File: config.mk
export PLATFORM = ihp-sg13g2
export DESIGN_NAME = mvm_sched
export DESIGN_NICKNAME = d
export VERILOG_FILES = /design/src/rtl/mvm_sched_pkg.sv /design/src/rtl/mvm_sched.sv
export SDC_FILE = /design/constraint.sdc
export NUM_CORES = 1
export LEC_CHECK = 0
export BUFFER_PORTS_ARGS = -buffer_cell sg13g2_buf_2
export CAP_MARGIN = 20
export CORE_AREA = 18 18 81 84
export CTS_BUF_LIST = sg13g2_buf_8
export CTS_CLUSTER_SIZE = 5
export DETAILED_ROUTE_END_ITERATION = 7
export DIE_AREA = 0 0 99 102
export PLACE_DENSITY = 0.8
export SLEW_MARGIN = 15
export SYNTH_ARGS = -nofsm -noshare
export SYNTH_HDL_FRONTEND = slang
export SYNTH_SLANG_ARGS = --single-unit
File: constraint.sdc
create_clock -name clk -period 1.4 [get_ports clk]
set_input_delay 0 -clock clk [delete_from_list [all_inputs] [get_ports clk]]
set_output_delay 0 -clock clk [all_outputs]
set_load 0.05 [all_outputs]
File: src/rtl/mvm_sched_pkg.sv
// Shared definitions for the matrix-vector multiply scheduler:
// FSM state encoding and command opcodes.
package mvm_sched_pkg;

    localparam logic [1:0] OP_LOAD_A = 2'd0;
    localparam logic [1:0] OP_LOAD_X = 2'd1;
    localparam logic [1:0] OP_RUN    = 2'd2;

    typedef enum logic [2:0] {
        ST_IDLE    = 3'd0,
        ST_LOAD_A  = 3'd1,
        ST_LOAD_X  = 3'd2,
        ST_MAC     = 3'd3,
        ST_DRAIN   = 3'd4,
        ST_WRITE_Y = 3'd5,
        ST_WAIT_Y  = 3'd6,
        ST_OUT     = 3'd7
    } state_t;

endpackage

File: src/rtl/mvm_sched.sv
// Control scheduler for a K-lane matrix-vector multiplier: sequences matrix and
// vector loads, the MAC sweep with pipeline drain, result write-back and readout.
module mvm_sched
    import mvm_sched_pkg::*;
#(
    parameter int K       = 8,
    parameter int LOG_K   = 3,
    parameter int MAC_LAT = 3
) (
    input  logic             clk,
    input  logic             reset,
    input  logic             cmd_valid,
    input  logic [1:0]       cmd_op,
    output logic             cmd_ready,
    input  logic             din_valid,
    output logic             din_ready,
    output logic [K-1:0]     wr_en_a,
    output logic [LOG_K-1:0] addr_a,
    output logic [LOG_K-1:0] addr_x,
    output logic             wr_en_x,
    output logic             clear_acc,
    output logic             wr_en_y,
    output logic [LOG_K-1:0] sel_y,
    output logic             out_valid,
    input  logic             out_ready,
    output logic             out_last,
    output logic             done,
    output logic             err,
    output logic [2:0]       dbg_state
);

    localparam int CW = 2 * LOG_K;
    localparam logic [CW-1:0] C_KK_LAST    = CW'(K * K - 1);
    localparam logic [CW-1:0] C_K_LAST     = CW'(K - 1);
    localparam logic [CW-1:0] C_DRAIN_LAST = CW'(K + MAC_LAT - 2);

    state_t        r_state;
    logic [CW-1:0] r_cnt;
    logic          r_a_loaded;
    logic          r_x_loaded;
    logic          r_done;
    logic          r_err;

    // Handshakes: a beat transfers on a rising edge where valid and ready are both high.
    always_ff @(posedge clk) begin
        if (reset) begin
            r_state    <= ST_IDLE;
            r_cnt      <= '0;
            r_a_loaded <= 1'b0;
            r_x_loaded <= 1'b0;
            r_done     <= 1'b0;
            r_err      <= 1'b0;
        end else begin
            r_done <= 1'b0;
            r_err  <= 1'b0;
            case (r_state)
                ST_IDLE: begin
                    if (cmd_valid) begin
                        r_cnt <= '0;
                        case (cmd_op)
                            OP_LOAD_A: begin
                                r_state    <= ST_LOAD_A;
                                r_a_loaded <= 1'b0;
                            end
                            OP_LOAD_X: begin
                                r_state    <= ST_LOAD_X;
                                r_x_loaded <= 1'b0;
                            end
                            OP_RUN: begin
                                if (r_a_loaded && r_x_loaded) r_state <= ST_MAC;
                                else                          r_err   <= 1'b1;
                            end
                            default: r_err <= 1'b1;
                        endcase
                    end
                end
                ST_LOAD_A: begin
                    if (din_valid) begin
                        if (r_cnt == C_KK_LAST) begin
                            r_state    <= ST_IDLE;
                            r_a_loaded <= 1'b1;
                        end else begin
                            r_cnt <= r_cnt + 1'b1;
                        end
                    end
                end
                ST_LOAD_X: begin
                    if (din_valid) begin
                        if (r_cnt == C_K_LAST) begin
                            r_state    <= ST_IDLE;
                            r_x_loaded <= 1'b1;
                        end else begin
                            r_cnt <= r_cnt + 1'b1;
                        end
                    end
                end
                // The counter keeps running through DRAIN so WRITE_Y lands at K+MAC_LAT-1.
                ST_MAC: begin
                    if (r_cnt == C_K_LAST) r_state <= (MAC_LAT > 1) ? ST_DRAIN : ST_WRITE_Y;
                    r_cnt <= r_cnt + 1'b1;
                end
                ST_DRAIN: begin
                    if (r_cnt == C_DRAIN_LAST) r_state <= ST_WRITE_Y;
                    r_cnt <= r_cnt + 1'b1;
                end
                ST_WRITE_Y: r_state <= ST_WAIT_Y;
                ST_WAIT_Y: begin
                    r_state <= ST_OUT;
                    r_cnt   <= '0;
                end
                ST_OUT: begin
                    if (out_ready) begin
                        if (r_cnt == C_K_LAST) begin
                            r_state <= ST_IDLE;
                            r_done  <= 1'b1;
                        end else begin
                            r_cnt <= r_cnt + 1'b1;
                        end
                    end
                end
                default: r_state <= ST_IDLE;
            endcase
        end
    end

    always_comb begin
        cmd_ready = 1'b0;
        din_ready = 1'b0;
        wr_en_a   = '0;
        addr_a    = '0;
        addr_x    = '0;
        wr_en_x   = 1'b0;
        clear_acc = 1'b0;
        wr_en_y   = 1'b0;
        sel_y     = '0;
        out_valid = 1'b0;
        out_last  = 1'b0;
        case (r_state)
            ST_IDLE: cmd_ready = 1'b1;
            ST_LOAD_A: begin
                din_ready = 1'b1;
                addr_a    = r_cnt[LOG_K-1:0];
                if (din_valid) wr_en_a[r_cnt[CW-1:LOG_K]] = 1'b1;
            end
            ST_LOAD_X: begin
                din_ready = 1'b1;
                addr_x    = r_cnt[LOG_K-1:0];
                wr_en_x   = din_valid;
            end
            ST_MAC: begin
                addr_a    = r_cnt[LOG_K-1:0];
                addr_x    = r_cnt[LOG_K-1:0];
                clear_acc = (r_cnt == '0);
            end
            // Holding the last address keeps the in-flight pipeline inputs stable.
            ST_DRAIN: begin
                addr_a = LOG_K'(K - 1);
                addr_x = LOG_K'(K - 1);
            end
            ST_WRITE_Y: wr_en_y = 1'b1;
            ST_OUT: begin
                out_valid = 1'b1;
                sel_y     = r_cnt[LOG_K-1:0];
                out_last  = (r_cnt == C_K_LAST);
            end
            default: ;
        endcase
    end

    assign done      = r_done;
    assign err       = r_err;
    assign dbg_state = r_state;

endmodule

File: ihp-sg13g2_excerpts/config.mk
# Some lines of ihp-sg13g2/config.mk
# A value set with ?= is a default, which the design's own settings replace.
export DONT_USE_CELLS += \
sg13g2_lgcp_1 \
sg13g2_sighold \
sg13g2_slgcp_1 \
sg13g2_dfrbp_2
export IO_PLACER_V ?= Metal2
export IO_PLACER_H ?= Metal3
export MIN_ROUTING_LAYER    ?= Metal2
export MAX_ROUTING_LAYER    ?= Metal5
File: ihp-sg13g2_excerpts/tech.lef
# Some lines of ihp-sg13g2/lef/sg13g2_tech.lef
LAYER Metal2
  TYPE ROUTING ;
  DIRECTION VERTICAL ;
  PITCH 0.48 ;
  WIDTH 0.20 ;
END Metal2
LAYER Metal3
  TYPE ROUTING ;
  DIRECTION HORIZONTAL ;
  PITCH 0.42 ;
  WIDTH 0.20 ;
END Metal3
LAYER Metal4
  TYPE ROUTING ;
  DIRECTION VERTICAL ;
  PITCH 0.48 ;
  WIDTH 0.20 ;
END Metal4
LAYER Metal5
  TYPE ROUTING ;
  DIRECTION HORIZONTAL ;
  PITCH 0.42 ;
  WIDTH 0.20 ;
END Metal5
# Some lines of ihp-sg13g2/lef/sg13g2_stdcell.lef
SITE CoreSite
  CLASS CORE ;
  SIZE 0.48 BY 3.78 ;
END CoreSite
File: ihp-sg13g2_excerpts/setRC.tcl
# Some lines of ihp-sg13g2/setRC.tcl
# Resistance in kohm and capacitance in pF, per um of wire. Final timing uses extracted values instead.
set_layer_rc -layer Metal2 -resistance 2.53519E-03 -capacitance 1.69121E-04
set_layer_rc -layer Metal3 -resistance 1.54329E-03 -capacitance 1.82832E-04
set_layer_rc -layer Metal4 -resistance 6.31424E-04 -capacitance 1.66454E-04
set_layer_rc -layer Metal5 -resistance 6.84051E-04 -capacitance 8.57431E-05
set_wire_rc -signal -resistance 2.07259E-03 -capacitance 1.73072E-04
set_wire_rc -clock -resistance 2.48603E-03 -capacitance 1.44812E-04
File: ihp-sg13g2_excerpts/cells.lib
/* An excerpt, not the whole library; the values are those that the flow read. Cells: for some kinds
   of gate, the type with the most total area after synthesis of the first run. Some cells of the
   worst setup path after synthesis of the first run are included. Delay tables are given for some
   arcs of that path, cut to the rows and columns near its slews and loads. Other cells, attributes
   and tables are omitted. */
/* ihp-sg13g2/lib/sg13g2_stdcell_typ_1p20V_25C.lib */
library (sg13g2_stdcell_typ_1p20V_25C) {
  delay_model : table_lookup;
  capacitive_load_unit (1,pf);
  leakage_power_unit : "1pW";
  time_unit : "1ns";
  voltage_unit : "1V";
  nom_temperature : 25;
  nom_voltage : 1.2;
  operating_conditions (sg13g2_stdcell_typ_1p20V_25C) {
    process : 1;
    temperature : 25;
    voltage : 1.2;
  }
  lu_table_template (TIMING_DELAY_7x7ds1) {
    variable_1 : input_net_transition;
    variable_2 : total_output_net_capacitance;
  }
  cell (sg13g2_a21o_1) {
    area : 12.7008;
    cell_leakage_power : 158.296;
    pin (X) {
      direction : "output";
      function : "((A1*A2)+B1)";
      max_capacitance : 0.3;
    }
    pin (A1) {
      direction : "input";
      capacitance : 0.00271758;
      rise_capacitance : 0.00270998;
      fall_capacitance : 0.00272519;
    }
    pin (A2) {
      direction : "input";
      capacitance : 0.00280734;
      rise_capacitance : 0.00285139;
      fall_capacitance : 0.00276328;
    }
    pin (B1) {
      direction : "input";
      capacitance : 0.00263163;
      rise_capacitance : 0.00269596;
      fall_capacitance : 0.00256731;
    }
  }
  cell (sg13g2_and2_1) {
    area : 9.072;
    cell_leakage_power : 137.61;
    pin (X) {
      direction : "output";
      function : "(A*B)";
      max_capacitance : 0.3;
      timing () {
        related_pin : "A";
        timing_sense : positive_unate;
        timing_type : combinational;
        cell_rise (TIMING_DELAY_7x7ds1) {
          index_1 ("0.174, 0.3294");
          index_2 ("0.039, 0.0648, 0.108");
          values ( \
            "0.234048, 0.305842, 0.425474", \
            "0.266575, 0.337999, 0.457728" \
          );
        }
      }
    }
    pin (A) {
      direction : "input";
      capacitance : 0.00254256;
      rise_capacitance : 0.00254437;
      fall_capacitance : 0.00254074;
    }
    pin (B) {
      direction : "input";
      capacitance : 0.00253612;
      rise_capacitance : 0.0025895;
      fall_capacitance : 0.00248274;
    }
  }
  cell (sg13g2_and3_1) {
    area : 12.7008;
    pin (X) {
      direction : "output";
      function : "(A*B*C)";
      max_capacitance : 0.3;
      timing () {
        related_pin : "C";
        timing_sense : positive_unate;
        timing_type : combinational;
        cell_rise (TIMING_DELAY_7x7ds1) {
          index_1 ("0.174, 0.3294");
          index_2 ("0.001, 0.0234");
          values ( \
            "0.152779, 0.230248", \
            "0.18448, 0.264937" \
          );
        }
      }
    }
    pin (A) {
      direction : "input";
      capacitance : 0.00253572;
      rise_capacitance : 0.0025286;
      fall_capacitance : 0.00254283;
    }
    pin (B) {
      direction : "input";
      capacitance : 0.00251441;
      rise_capacitance : 0.00255653;
      fall_capacitance : 0.00247229;
    }
    pin (C) {
      direction : "input";
      capacitance : 0.00252248;
      rise_capacitance : 0.00257661;
      fall_capacitance : 0.00246835;
    }
  }
  cell (sg13g2_buf_4) {
    area : 14.5152;
    pin (X) {
      direction : "output";
      function : "A";
      max_capacitance : 1.2;
      timing () {
        related_pin : "A";
        timing_sense : positive_unate;
        timing_type : combinational;
        cell_rise (TIMING_DELAY_7x7ds1) {
          index_1 ("0.0966, 0.174, 0.3294, 0.6408");
          index_2 ("0.001, 0.0936");
          values ( \
            "0.112562, 0.189354", \
            "0.142069, 0.221334", \
            "0.186016, 0.270647", \
            "0.250398, 0.343617" \
          );
        }
      }
    }
    pin (A) {
      direction : "input";
      capacitance : 0.00370215;
      rise_capacitance : 0.0038592;
      fall_capacitance : 0.00354511;
    }
  }
  cell (sg13g2_dfrbpq_1) {
    area : 48.9888;
    cell_leakage_power : 510.516;
    pin (Q) {
      direction : "output";
      function : "IQ";
      max_capacitance : 0.3;
      timing () {
        related_pin : "CLK";
        timing_sense : non_unate;
        timing_type : rising_edge;
        cell_rise (TIMING_DELAY_7x7ds1) {
          index_1 ("0.0186, 0.0966");
          index_2 ("0.039, 0.0648, 0.108");
          values ( \
            "0.264872, 0.336742, 0.456284", \
            "0.303134, 0.374646, 0.494267" \
          );
        }
      }
    }
    pin (CLK) {
      direction : "input";
      capacitance : 0.00276968;
      rise_capacitance : 0.00296935;
      fall_capacitance : 0.00253673;
    }
    pin (D) {
      direction : "input";
      capacitance : 0.00141962;
      rise_capacitance : 0.00140953;
      fall_capacitance : 0.00142972;
    }
    pin (RESET_B) {
      direction : "input";
      capacitance : 0.00508666;
      rise_capacitance : 0.00509659;
      fall_capacitance : 0.00507838;
    }
    ff (IQ,IQN) {
      clear : "RESET_B'";
      clocked_on : "CLK";
      next_state : "D";
    }
  }
  cell (sg13g2_inv_1) {
    area : 5.4432;
    pin (Y) {
      direction : "output";
      function : "!(A)";
      max_capacitance : 0.3;
      timing () {
        related_pin : "A";
        timing_sense : negative_unate;
        timing_type : combinational;
        cell_fall (TIMING_DELAY_7x7ds1) {
          index_1 ("0.0186, 0.0966, 0.174");
          index_2 ("0.0234, 0.039");
          values ( \
            "0.0721482, 0.106608", \
            "0.11785, 0.155482", \
            "0.151895, 0.196172" \
          );
        }
      }
    }
    pin (A) {
      direction : "input";
      capacitance : 0.00286745;
      rise_capacitance : 0.0029192;
      fall_capacitance : 0.00281571;
    }
  }
  cell (sg13g2_mux2_1) {
    area : 18.144;
    cell_leakage_power : 246.339;
    pin (X) {
      direction : "output";
      function : "(!S*A0)+(S*A1)";
      max_capacitance : 0.3;
    }
    pin (A0) {
      direction : "input";
      capacitance : 0.00278055;
      rise_capacitance : 0.00282301;
      fall_capacitance : 0.00273808;
    }
    pin (A1) {
      direction : "input";
      capacitance : 0.00288461;
      rise_capacitance : 0.0029269;
      fall_capacitance : 0.00284232;
    }
    pin (S) {
      direction : "input";
      capacitance : 0.00505031;
      rise_capacitance : 0.00509659;
      fall_capacitance : 0.00500403;
    }
  }
  cell (sg13g2_nor2_1) {
    area : 7.2576;
    cell_leakage_power : 82.9235;
    pin (Y) {
      direction : "output";
      function : "!(A+B)";
      max_capacitance : 0.3;
      timing () {
        related_pin : "B";
        timing_sense : negative_unate;
        timing_type : combinational;
        cell_rise (TIMING_DELAY_7x7ds1) {
          index_1 ("0.0186, 0.0966");
          index_2 ("0.001, 0.0234");
          values ( \
            "0.0354437, 0.167884", \
            "0.0583183, 0.203188" \
          );
        }
      }
    }
    pin (A) {
      direction : "input";
      capacitance : 0.00304068;
      rise_capacitance : 0.00301218;
      fall_capacitance : 0.00306918;
    }
    pin (B) {
      direction : "input";
      capacitance : 0.00291906;
      rise_capacitance : 0.00299277;
      fall_capacitance : 0.00284534;
    }
  }
}
# The excerpt's cells in the synthesized netlist of the first run
[synth_cell_usage]
columns = ["cell", "n", "total_area_um2"]
rows = [
  ["dfrbpq_1", 13, 636.9],
  ["nor2_1", 27, 196.0],
  ["a21o_1", 11, 139.7],
  ["and2_1", 13, 117.9],
  ["mux2_1", 6, 108.9],
  ["and3_1", 6, 76.2],
  ["inv_1", 8, 43.5],
  ["buf_4", 1, 14.5],
  ["other types (23)", 70, 747.5],
  ["total", 155, 2081.0],
]

# Cell delays on the worst setup path before layout of the first run
# OpenSTA, ideal clock, no wires.
[synth_path_start]
path_type = "reg-to-reg"
launch_clock_arrival_ns = 0.0000
[synth_arcs]
columns = ["cell", "arc", "edges", "input_transition_ns", "fanout", "load_cap_pF", "arc_delay_ns"]
rows = [
  ["dfrbpq_1", "CLK -> Q", "rise -> rise", 0.0000, 2, 0.0539, 0.2972],
  ["buf_4", "A -> X", "rise -> rise", 0.2252, 9, 0.0232, 0.1759],
  ["inv_1", "A -> Y", "rise -> fall", 0.0490, 9, 0.0252, 0.0941],
  ["nor2_1", "B -> Y", "fall -> rise", 0.0857, 2, 0.0055, 0.0838],
  ["and2_1", "B -> X", "rise -> rise", 0.0753, 5, 0.0603, 0.2656],
  ["and2_1", "A -> X", "rise -> rise", 0.2535, 2, 0.0526, 0.2884],
  ["and3_1", "C -> X", "rise -> rise", 0.2233, 1, 0.0014, 0.1643],
]
[synth_path_end]
arrival_ns = 1.3693
required_time_ns = 1.2813
path_slack_ns = -0.0880

==> results, run 1 <==
- The type of the worst min-delay path is input pin to register.
- The number of storage elements in the synthesis netlist is 13.
- The max-cap check violation count is 0.
- The starting density of the core is 0.519.
- The most common cell in the synthesized netlist is sg13g2_nor2_1.
- The critical path contains buffers and inverters numbering 2 combined.
- The largest stage delay on the critical path is 250 ps.
- The critical-path maximum fanout is 8.
- Counting I/O delays and the setup requirement, the final critical path takes 1270 ps.
- The power per cell area is 619 nW/um^2.
- After synthesis the cells add up to 2080 sq um.
- Power comes to 1.64 mW.
- The total clock sinks is 13.
- The gate count of the mapped netlist is 155.
- Walking the worst path, the cells encountered are buf_1 > nand2_1 > nand3_1 > nand3_1 > buf_8 > nor3_1 > mux2_1.
- The first-iteration detailed-routing DRC count is 98.
- From synthesis to final layout, the design area changed by 27.0%.
- Grouping stages by cell kind, the critical path spends the most delay in simple AND/OR/NAND/NOR gates.
- The fraction of post-synthesis cell area in the top cell type by area is 0.306.
- The master of the slowest instance on the critical path is sg13g2_dfrbpq_1.
- The switching share of power is 0.385.
- The fill cell instance count of the final layout is 205.
- Of the available clock period, the critical path in the final layout requires 0.904.
- With fillers left out, the area of the finished cells amounts to 2640 sq um.
- The number of antenna diodes in the final layout is 0.
- Dividing the detail-routed via count by the number of cells gives 6.21.
- Sorting the synthesized cells by area gives the leading types as sg13g2_dfrbpq_1 (31%), sg13g2_nor2_1 (9.4%), sg13g2_a21o_1 (6.7%).
- The clock transition time at the flip-flop clock pins of the worst setup and hold paths is 30 ps.
- The number of cells in the design after placement is 211.
- In the synthesized netlist the dominant register cell turns out to be sg13g2_dfrbpq_1.
- The routed wire length per instance is 23.5 microns.
- The count of H-tree levels built during CTS is 1.
- Summed over all cells, the static leakage comes to 101 nW.
- The chip width is 99 microns.
- The tapcell count is 0.
- The maximum resistive drop on vdd is 3.64 mV.
- The max-slew headroom at the worst pin is 0.898.
- The placeable core region is 4010 sq um.
- The worst setup slack before clock tree synthesis is 71.6 ps.
- For this run, the number of Yosys warnings is 1.
- The clock root buffer master is sg13g2_buf_8.
- Row generation in the floorplan step produced 17 rows.
- The run finished with clean final reports.
- The arrival time at the worst endpoint is 1280 ps.
- Of the total power, combinational logic draws 0.472.
- The number of pins exceeding their max-slew limit in the final report came to 0.
- The final cell utilization of the core is 0.659.
- The internal power of the cells totals 1.01 mW.
- The number of antenna violations at the first check in global routing is 0.
- The cell that appears most often on the critical path is sg13g2_nand3_1.
- Summed over all failing endpoints, the final setup total negative slack is 0 ps.
- The routed layout has 1367 vias.
- Of the total power, registers draw 0.370.
- Of the cells placed in the final design, the portion with a size suffix greater than 1 is 0.200.
- During I/O placement, the number of pins put on the boundary was 36.
- The final-report setup violation count is 0.
- The finished layout holds 220 standard cells, fillers aside.
- The via count of the first global-routing pass was 1315.
- Final hold analysis gives a worst-case slack of 36.7 ps.
- The standard cell area after detailed placement is 2510 sq um.
- Of the synthesized area, sequential elements account for 0.306.
- The final layout contains routed wiring with a total length of 5170 microns.
- The synthesized netlist contains 31 unique library cells.
- In the synthesized netlist, the cells that appear most often are sg13g2_nor2_1 (27), sg13g2_and2_1 (13), sg13g2_dfrbpq_1 (13).
- The post-detailed-route count of antenna-violating nets is 0.
- The die is 102 microns tall.
- The number of iterations in the first detailed-routing pass is 4.
- The insertion delay to the later sink of the worst-skew pair is 130 ps.
- The first global-routing pass estimated 8300 microns of wire.
- The dominant cell type by area after synthesis is sg13g2_dfrbpq_1.
- The TritonCTS clock tree is built.
- The sort of element at the end of the critical path is a register.
- Setup repair after global routing left no endpoint under its margin.
- The mean post-synth cell area is 13.4 sq um.
- For this run, the top clock speed supported by timing is 790 MHz.
- Data on the critical path is required at its endpoint by 1410 ps.
- The worst-case setup margin in the final layout is 134 ps.
- The register area is 639 sq um.
- Buffers inserted during clock tree synthesis total 3.
- Buffers placed on the I/O ports in this run total 35.
- Clock skew on the completed layout was measured at 4.48 ps.
- The number of max-fanout violations in the final report is 0.
- The clock tree buffer depth is 2.
- STA classifies the critical path startpoint as a register.
- The die covers 10100 sq um.
- Entering global routing, the biggest net connects 9 pins.
- The final hold violation count is 0.
- Summing all multi-input logic gate instances after layout gives 1290 sq um.
- For this run, design rule violations remaining after detail routing come to 0.
- The quantity of gates resized following cts is 0.
- Routability-driven placement finished with a final weighted congestion of 0.560.
- The share of total power dissipated in the clock network is 0.159.
- The post-DP HPWL is 3970 microns.
- For the pin with the worst max-slew slack, the measured transition is 256 ps.
- The critical path class is register to register.
- The net switching power is 0.630 mW.
- Summed over all layers, the global routing overflow is 0.
- Across every metal layer, demand over resource in global routing totals 0.0732.
- The final layout contains 228 nets.
==> logic make-up after synthesis <==
kind of cell | synth area share
and+or+nand+nor | 0.418
AOI/OAI and AO/OA | 0.128
buffers and inverters | 0.0715
DFF | 0.306
muxes | 0.0523
xor gates and xnor gates | 0.0209
other | 0.00349
==> layer usage <==
layer	track usage	vias up	routed length (microns)
Metal5	0	-	20
Metal4	0.00705	2	454
Metal3	0.105	82	2160
Metal1	-	667	-
Metal2	0.190	616	2530
==> worst paths after layout <==
kind | start | endpoint | slack (ps) | cells after the start
max reg2reg | dbg_state[0] | r_cnt[2] | 130 | 7
min reg2reg | r_x_loaded | r_x_loaded | 310 | 2
min | out_ready | done | 40 | 2
max | dbg_state[0] | r_cnt[2] | 130 | 7
==> layout by cell type, fill, tap and decap left out, drive strengths merged <==
| cell | Yosys | final |
|---|---|---|
| o21ai | 4 | 4 |
| or4 | 1 | 1 |
| and3 | 6 | 6 |
| nor3 | 8 | 8 |
| and2 | 13 | 13 |
| and4 | 2 | 2 |
| or3 | 2 | 2 |
| nand2 | 6 | 6 |
| or2 | 1 | 1 |
| inv | 8 | 9 |
| nand3b | 2 | 2 |
| a22oi | 2 | 2 |
| dfrbpq | 13 | 13 |
| nor4 | 3 | 3 |
| mux2 | 6 | 6 |
| a21oi | 6 | 6 |
| nand2b | 6 | 6 |
| a21o | 11 | 11 |
| buf | 8 | 60 |
| nor2b | 2 | 2 |
| xor2 | 2 | 2 |
| xnor2 | 1 | 1 |
| nor2 | 27 | 27 |
| nand4 | 8 | 8 |
| nand3 | 5 | 5 |
| tiehi | 1 | 13 |
| a221oi | 1 | 1 |
==> state kept, by name (all words and copies together), names as in the netlist <==
| signal | flops |
|---|---|
| dbg_state | 3 |
| err | 1 |
| done | 1 |
| r_cnt | 6 |
| r_a_loaded | 1 |
| r_x_loaded | 1 |
==> power groups by stage <==
stage	logic, mW	registers (mW)	clock network (mW)
final	0.772	0.605	0.260
after global routing	0.839	0.612	0.280
after CTS	0.706	0.604	0.265
after detailed placement	0.699	0.609	0
after global placement	0.688	0.608	0
after floorplan	0.515	0.635	0
==> layout make-up <==
class | instances | share of cell area
Multi-Input combinational cell | 125 | 0.488
Clock buffer | 3 | 0.0268
Clock inverter | 1 | 0.00206
Inverter | 8 | 0.0165
Timing Repair Buffer | 57 | 0.189
Sequential cell | 13 | 0.242
Tie cell | 13 | 0.0357
==> repair_timing <==
| action | CTS | global route |
|---|---|---|
| hold endpoints to repair | 0 | 0 |
| hold buffers | 0 | 0 |
| setup buffers | 0 | 5 |
| endpoints found under the setup margin | 0 | 6 |
(Power assumes the default switching activity.)
==> inputs of run 2 (changes only) <==
Settings changed: RECOVER_POWER from default to 100.
==> results, run 2 (synthesized netlist as in run 1, its figures left out) <==
- The number of antenna violations at the first check in global routing came to 0 (unchanged).
- The quantity of gates resized following cts is 0 (unchanged).
- The required time reported for the critical path endpoint came to 1400 ps (about the same).
- The number of iterations in the first detailed-routing pass came to 4 (unchanged).
- The worst hold path stage count is 2 (unchanged).
- The chip width is 99 microns (unchanged).
- The worst hold path belongs to the class input pin to register.
- The final hold violation count is 0 (unchanged).
- The worst setup path is captured at an output port.
- The count of buffers inserted at the top-level ports is 35 (unchanged).
- The wire length of the first global-routing pass is 8300 microns (unchanged).
- The setup slack of the worst register-to-register path was 140 ps (about the same).
- The most critical setup path has its startpoint at dbg_state[2].
- From synthesis to final layout, the design area changed by 24.6%.
- The clock transition time at the flip-flop clock pins of the worst setup and hold paths is 30 ps (about the same).
- The max-cap check violation count is 0 (unchanged).
- The vertical die dimension is 102 microns (unchanged).
- The number of nets in the layout was 228 (unchanged).
- The achievable clock frequency is 778 MHz (-1.5%).
- The flip-flop count of the largest register, all copies and words added is 6 (unchanged).
- The die footprint is 10100 sq um (unchanged).
- The number of cells in the design after placement is 211 (unchanged).
- The post-detailed-route count of antenna-violating nets is 0 (unchanged).
- The total routed wirelength is 5200 microns (+0.48%).
- The count of H-tree levels built during CTS is 1 (unchanged).
- The register with the most flip-flops is r_cnt.
- The cell that appears most often on the critical path is sg13g2_buf_1.
- The worst setup path is launched from a register.
- The proportion of layout cells with a drive suffix above 1 is 0.0727 (-0.127).
- The tapcell count is 0 (unchanged).
- The number of hold buffers added after cts came to 0 (unchanged).
- The critical-path maximum fanout is 8 (unchanged).
- The maximum number of pins on one net before global-route repair is 9 (unchanged).
- The post-DP HPWL is 3970 microns (unchanged).
- The endpoint of the worst hold-timing path is done.
- The final critical delay including setup and external delays is 1280 ps (+19.0 ps).
- The count of pins on the block boundary was 36 (unchanged).
- The most frequent standard cell in the layout excluding fill and tap cells is sg13g2_buf_1.
- The final-report setup violation count is 0 (unchanged).
- The run finished with clean final reports.
- The count of vias placed by the detailed router is 1371 (+0.29%).
- The number of buffers added by the clock tree synthesis step is 3 (unchanged).
- The detail-routed via count per cell is 6.23 (+0.29%).
- The routed wire length per instance came to 23.6 microns (+0.48%).
- The power per cell area came to 624 nW/um^2 (+0.75%).
- The endpoint of the most critical register-to-register path is r_cnt[2].
- The critical path class is register to output port.
- The via count of the first global-routing pass was 1315 (unchanged).
- The arrival time at the worst endpoint was 1280 ps (about the same).
- The total power was 1.62 mW (-1.2%).
- The startpoint identified for the worst register-to-register timing path is dbg_state[0].
- The starting density of the core is 0.519 (unchanged).
- The row count is 17 (unchanged).
- The global routing usage summed across all routing layers is 0.0732 (unchanged).
- The master of the slowest instance on the critical path is sg13g2_dfrbpq_1.
- The number of pins exceeding their max-slew limit in the final report was 0 (unchanged).
- The overall overflow remaining after global route was 0 (unchanged).
- The placeable core region is 4010 sq um (unchanged).
- Setup repair after global routing left no endpoint under its margin.
- The final non-filler cell total is 220 (unchanged).
- The clock root buffer master is sg13g2_buf_8.
- The last weighted congestion value of the routability-driven placer is 0.560 (unchanged).
- TritonCTS built the clock tree.
- The final critical-path share of the clock period is 0.918 (+0.0136).
- The post-CTS setup-driven buffer insertion count came to 0 (unchanged).
- The worst clock skew is 4.78 ps (+0.303 ps).
- The top cell types in the final layout, fill and taps aside, are sg13g2_buf_1 (47), sg13g2_nor2_1 (27), sg13g2_and2_1 (13), sg13g2_tiehi (13), sg13g2_dfrbpq_1 (12).
- The number of max-fanout violations in the final report came to 0 (unchanged).
- The total clock sinks came to 13 (unchanged).
- The startpoint identified for the worst hold timing path is out_ready.
- The final cell utilization of the core came to 0.647 (-0.0127).
- The maximum resistive drop on vdd is 4.75 mV (+30%).
- The largest stage delay on the critical path is 270 ps (+20 ps).
- The number of antenna repair diodes is 0 (unchanged).
- The clock tree buffer depth came to 2 (unchanged).
- The first-iteration detailed-routing DRC count is 90 (-8.2%).
- The worst reg-to-reg path cell count is 7 (unchanged).
- The critical path goes through buf_1 > nand2b_1 > nor2_1 > buf_1 > a21o_1 > buf_1.
- The insertion delay to the later sink of the worst-skew pair is 130 ps (about the same).
- The static leakage was 100 nW (-1.2%).
- The max-slew headroom at the worst pin is 0.900 (+0.00247).
- The worst-margin pin slew is 250 ps (-6.19 ps).
- The detailed-route DRC error count came to 0 (unchanged).
## run 2: changes by cell type in the layout (fill, tap and decap cells not counted)
| cell | change |
|---|---|
| sg13g2_buf_2 | -27 |
| sg13g2_buf_1 | +27 |
| sg13g2_and2_1 | +1 |
| sg13g2_and2_2 | -1 |
## run 2: worst max-delay path by stage
| stage | endpoint | cells after the start | slack, ps |
|---|---|---|---|
| finish | addr_x[2] | 6 | 120 |
| CTS | r_cnt[2] | 6 | 60 |
| detailed placement | r_cnt[2] | 6 | 70 |
| global placement | r_cnt[3] | 6 | 110 |
| floorplan | done | 6 | -30 |
| global route | addr_a[1] | 6 | 20 |
## run 2: worst max-delay path, delay by kind of cell, from the launching register on
family	cells	cell delay (ps)
buf+inv	3	550
flops	1	270
compound gates	1	100
simple gates	2	230
## run 2: routing by layer
metal / vias up / routed length (microns) / GRT usage
Metal1: 667 / - / -
Metal2: 624 / 2570 / 0.190
Metal3: 80 / 2180 / 0.105
Metal4: 0 / 448 / 0.00705
Metal5: - / 0 / 0
## run 2: final cells by class
cell class | instances | area, sq um
clock buffer | 3 | 70.8
clock inverter | 1 | 5.44
fill | 224 | 1420
inverter | 8 | 43.5
multi-input combinational | 125 | 1290
sequential | 13 | 639
tie | 13 | 94.3
timing repair buffer | 57 | 452
## run 2: power by group
group	switching (mW)	internal, mW	total [mW]
clock	0.100	0.161	0.261
sequential	0.0393	0.565	0.605
combinational	0.490	0.261	0.752
## run 2: through the flow
| step | hold WS [ps] | area, sq um | TNS, ps | worst slack [ps] |
|---|---|---|---|---|
| after floorplan | 55.8 | 2170 | -29.9 | -29.9 |
| after global placement | 170 | 2510 | 0 | 113 |
| after detailed placement | 174 | 2510 | 0 | 71.6 |
| after CTS | 36.3 | 2580 | 0 | 57.1 |
| after global routing | 36.4 | 2590 | 0 | 21.5 |
| final | 36.6 | 2590 | 0 | 115 |
==> inputs of run 3 (changes only) <==
Settings changed: CORE_AREA 18 18 81 84 to default, CORE_UTILIZATION from default to 54, CTS_BUF_LIST sg13g2_buf_8 to sg13g2_buf_8 sg13g2_buf_16, DIE_AREA 0 0 99 102 to default, PLACE_DENSITY 0.8 to 0.81.
==> results, run 3 (synthesized netlist as in run 1, its figures left out) <==
- The number of iterations in the first detailed-routing pass is 4 (unchanged).
- The detailed-routed wire length on Metal3 was 2080 microns (-4.4%).
- The wire length of the first global-routing pass is 8430 microns (+1.6%).
- The maximum resistive drop on vdd is 10.0 mV (+110%).
- The final-layout worst hold slack is 38.6 ps (+2.03 ps).
- The total clock sinks is 13 (unchanged).
- The worst clock skew is 0.604 ps (-4.18 ps).
- The root buffer cell chosen for the clock tree is sg13g2_buf_8.
- The most frequent standard cell in the layout excluding fill and tap cells is sg13g2_buf_1.
- The detailed-route DRC error count is 0 (unchanged).
- The TritonCTS clock tree is built.
- The row count came to 16 (-1).
- The achievable clock frequency is 753 MHz (-3.3%).
- The last weighted congestion value of the routability-driven placer is 0.556 (-0.68%).
- The uppermost layer routed is Metal5.
- The number of nets in the layout is 229 (+0.44%).
- The total power is 1.60 mW (-1.1%).
- The growth of design area from synthesis to finish is 26.2%.
- The chip width came to 97.1 microns (-1.9%).
- The type of the worst min-delay path is input pin to register.
- The maximum number of pins on one net before global-route repair is 9 (unchanged).
- The via count of the first global-routing pass was 1340 (+1.9%).
- The detail-routed via count per cell is 6.26 (+0.49%).
- The vertical die dimension is 97.1 microns (-4.8%).
- The tapcell count came to 0 (unchanged).
- The setup TNS is 0 ps (unchanged).
- The final critical-path share of the clock period came to 0.949 (+0.0309).
- The count of vias placed by the detailed router is 1384 (+0.95%).
- The required time reported for the critical path endpoint is 1410 ps (about the same).
- The worst-margin pin slew came to 276 ps (+26.4 ps).
- The routed wire length per instance was 24.4 microns (+3.4%).
- The post-DP HPWL is 4170 microns (+4.9%).
- The count of buffers inserted at the top-level ports is 35 (unchanged).
- The overall overflow remaining after global route was 0 (unchanged).
- The final critical delay including setup and external delays is 1330 ps (+43.2 ps).
- The power per cell area is 609 nW/um^2 (-2.4%).
- The number of antenna violations at the first check in global routing is 0 (unchanged).
- The arrival time at the worst endpoint is 1340 ps (+60 ps).
- The final hold violation count came to 0 (unchanged).
- The number of pins exceeding their max-slew limit in the final report is 0 (unchanged).
- The static leakage is 82.3 nW (-18%).
- The number of antenna repair diodes is 0 (unchanged).
- The clock transition time at the flip-flop clock pins of the worst setup and hold paths was 30 ps (about the same).
- The number of hold buffers added after cts came to 0 (unchanged).
- The max-slew headroom at the worst pin is 0.890 (-0.0105).
- The critical-path maximum fanout is 8 (unchanged).
- The number of buffers added by the clock tree synthesis step is 3 (unchanged).
- The first-iteration detailed-routing DRC count is 157 (+74%).
- The count of pins on the block boundary is 36 (unchanged).
- The worst-case setup margin in the final layout is 71.9 ps (-43.2 ps).
- The register with the most flip-flops in the final layout is r_cnt.
- The max-cap check violation count is 0 (unchanged).
- The number of max-fanout violations in the final report was 0 (unchanged).
- The flip-flop count of the largest register, all copies and words added is 6 (unchanged).
- The final non-filler cell total was 221 (+0.45%).
- The clock tree buffer depth is 2 (unchanged).
- By startpoint and endpoint, the worst setup path is classified as register to register.
- The total routed wirelength is 5400 microns (+3.9%).
- The Metal4 layer wire length in the routed design is 595 microns (+33%).
- The starting density of the core is 0.560 (+0.0411).
- The final-report setup violation count is 0 (unchanged).
- The post-detailed-route count of antenna-violating nets was 0 (unchanged).
- The fill cell instance count of the final layout came to 191 (-15%).
- The placeable core region came to 3720 sq um (-7.3%).
- The count of H-tree levels built during CTS is 1 (unchanged).
- The sort of element at the end of the critical path is a register.
- The global routing usage summed across all routing layers is 0.0815 (+0.00824).
- The number of cells in the design after placement is 213 (+0.95%).
- The proportion of layout cells with a drive suffix above 1 is 0.154 (+0.0811).
- Setup repair after global routing left no endpoint under its margin.
- The worst setup path is launched from a register.
- The insertion delay to the later sink of the worst-skew pair is 130 ps (about the same).
- In the layout the commonest cells are sg13g2_buf_1 (36), sg13g2_nor2_1 (26), sg13g2_buf_2 (20).
- The run finished with clean final reports.
- The total routed wire length on the Metal2 layer is 2710 microns (+5.3%).
- The worst setup slack before clock tree synthesis is -54.1 ps (-126 ps).
- The die footprint is 9420 sq um (-6.7%).
==> run 3: where the power goes <==
| part | internal, mW | switching (mW) |
|---|---|---|
| Clock | 0.160 | 0.0945 |
| Sequential | 0.565 | 0.0310 |
| Combinational | 0.245 | 0.504 |
==> run 3: timing repair <==
| action | CTS | global route |
|---|---|---|
| pin swaps | 1 | 0 |
| endpoints found under the setup margin | 5 | 10 |
| endpoints found under the hold margin | 0 | 0 |
| setup buffers | 4 | 0 |
| gates resized for setup | 0 | 5 |
| gates cloned | 0 | 0 |
==> run 3: critical path, stage by stage, from the launching register on <==
cell and delay [ps]:
sg13g2_dfrbpq_2 190, sg13g2_buf_1 180, sg13g2_inv_2 100, sg13g2_and3_1 110, sg13g2_nand3b_1 140, sg13g2_buf_2 120
sg13g2_nor3_1 160, sg13g2_mux2_1 200
==> run 3: final cells by class <==
type / instances / area (sq um) / share of cell area
multi-input combinational: 125 / 1300 / 0.494
sequential: 13 / 640 / 0.244
timing repair buffer: 58 / 472 / 0.180
tie: 13 / 94.3 / 0.0359
clock buffer: 3 / 70.8 / 0.0269
inverter: 8 / 45.4 / 0.0173
clock inverter: 1 / 5.44 / 0.00207
==> run 3: path summary, 6_finish.rpt <==
check	slack, ps	to	cells past startpoint	from
setup / recovery	70	r_cnt[2]	7	dbg_state[1]
hold / removal	40	done	2	out_ready
setup reg to reg	70	r_cnt[2]	7	dbg_state[1]
hold reg to reg	300	r_a_loaded	2	r_a_loaded
==> run 3: layer usage <==
layer	up-vias	GRT usage
Metal1	669	-
Metal2	625	0.223
Metal3	88	0.107
Metal4	2	0.0138
Metal5	-	0
==> run 3: metrics by stage <==
step / instance area [sq um] / util
global placement: 2520 / 0.679
detailed placement: 2520 / 0.679
CTS: 2640 / 0.711
global route: 2630 / 0.707
floorplan: 2170 / -
finish: 2630 / 0.707
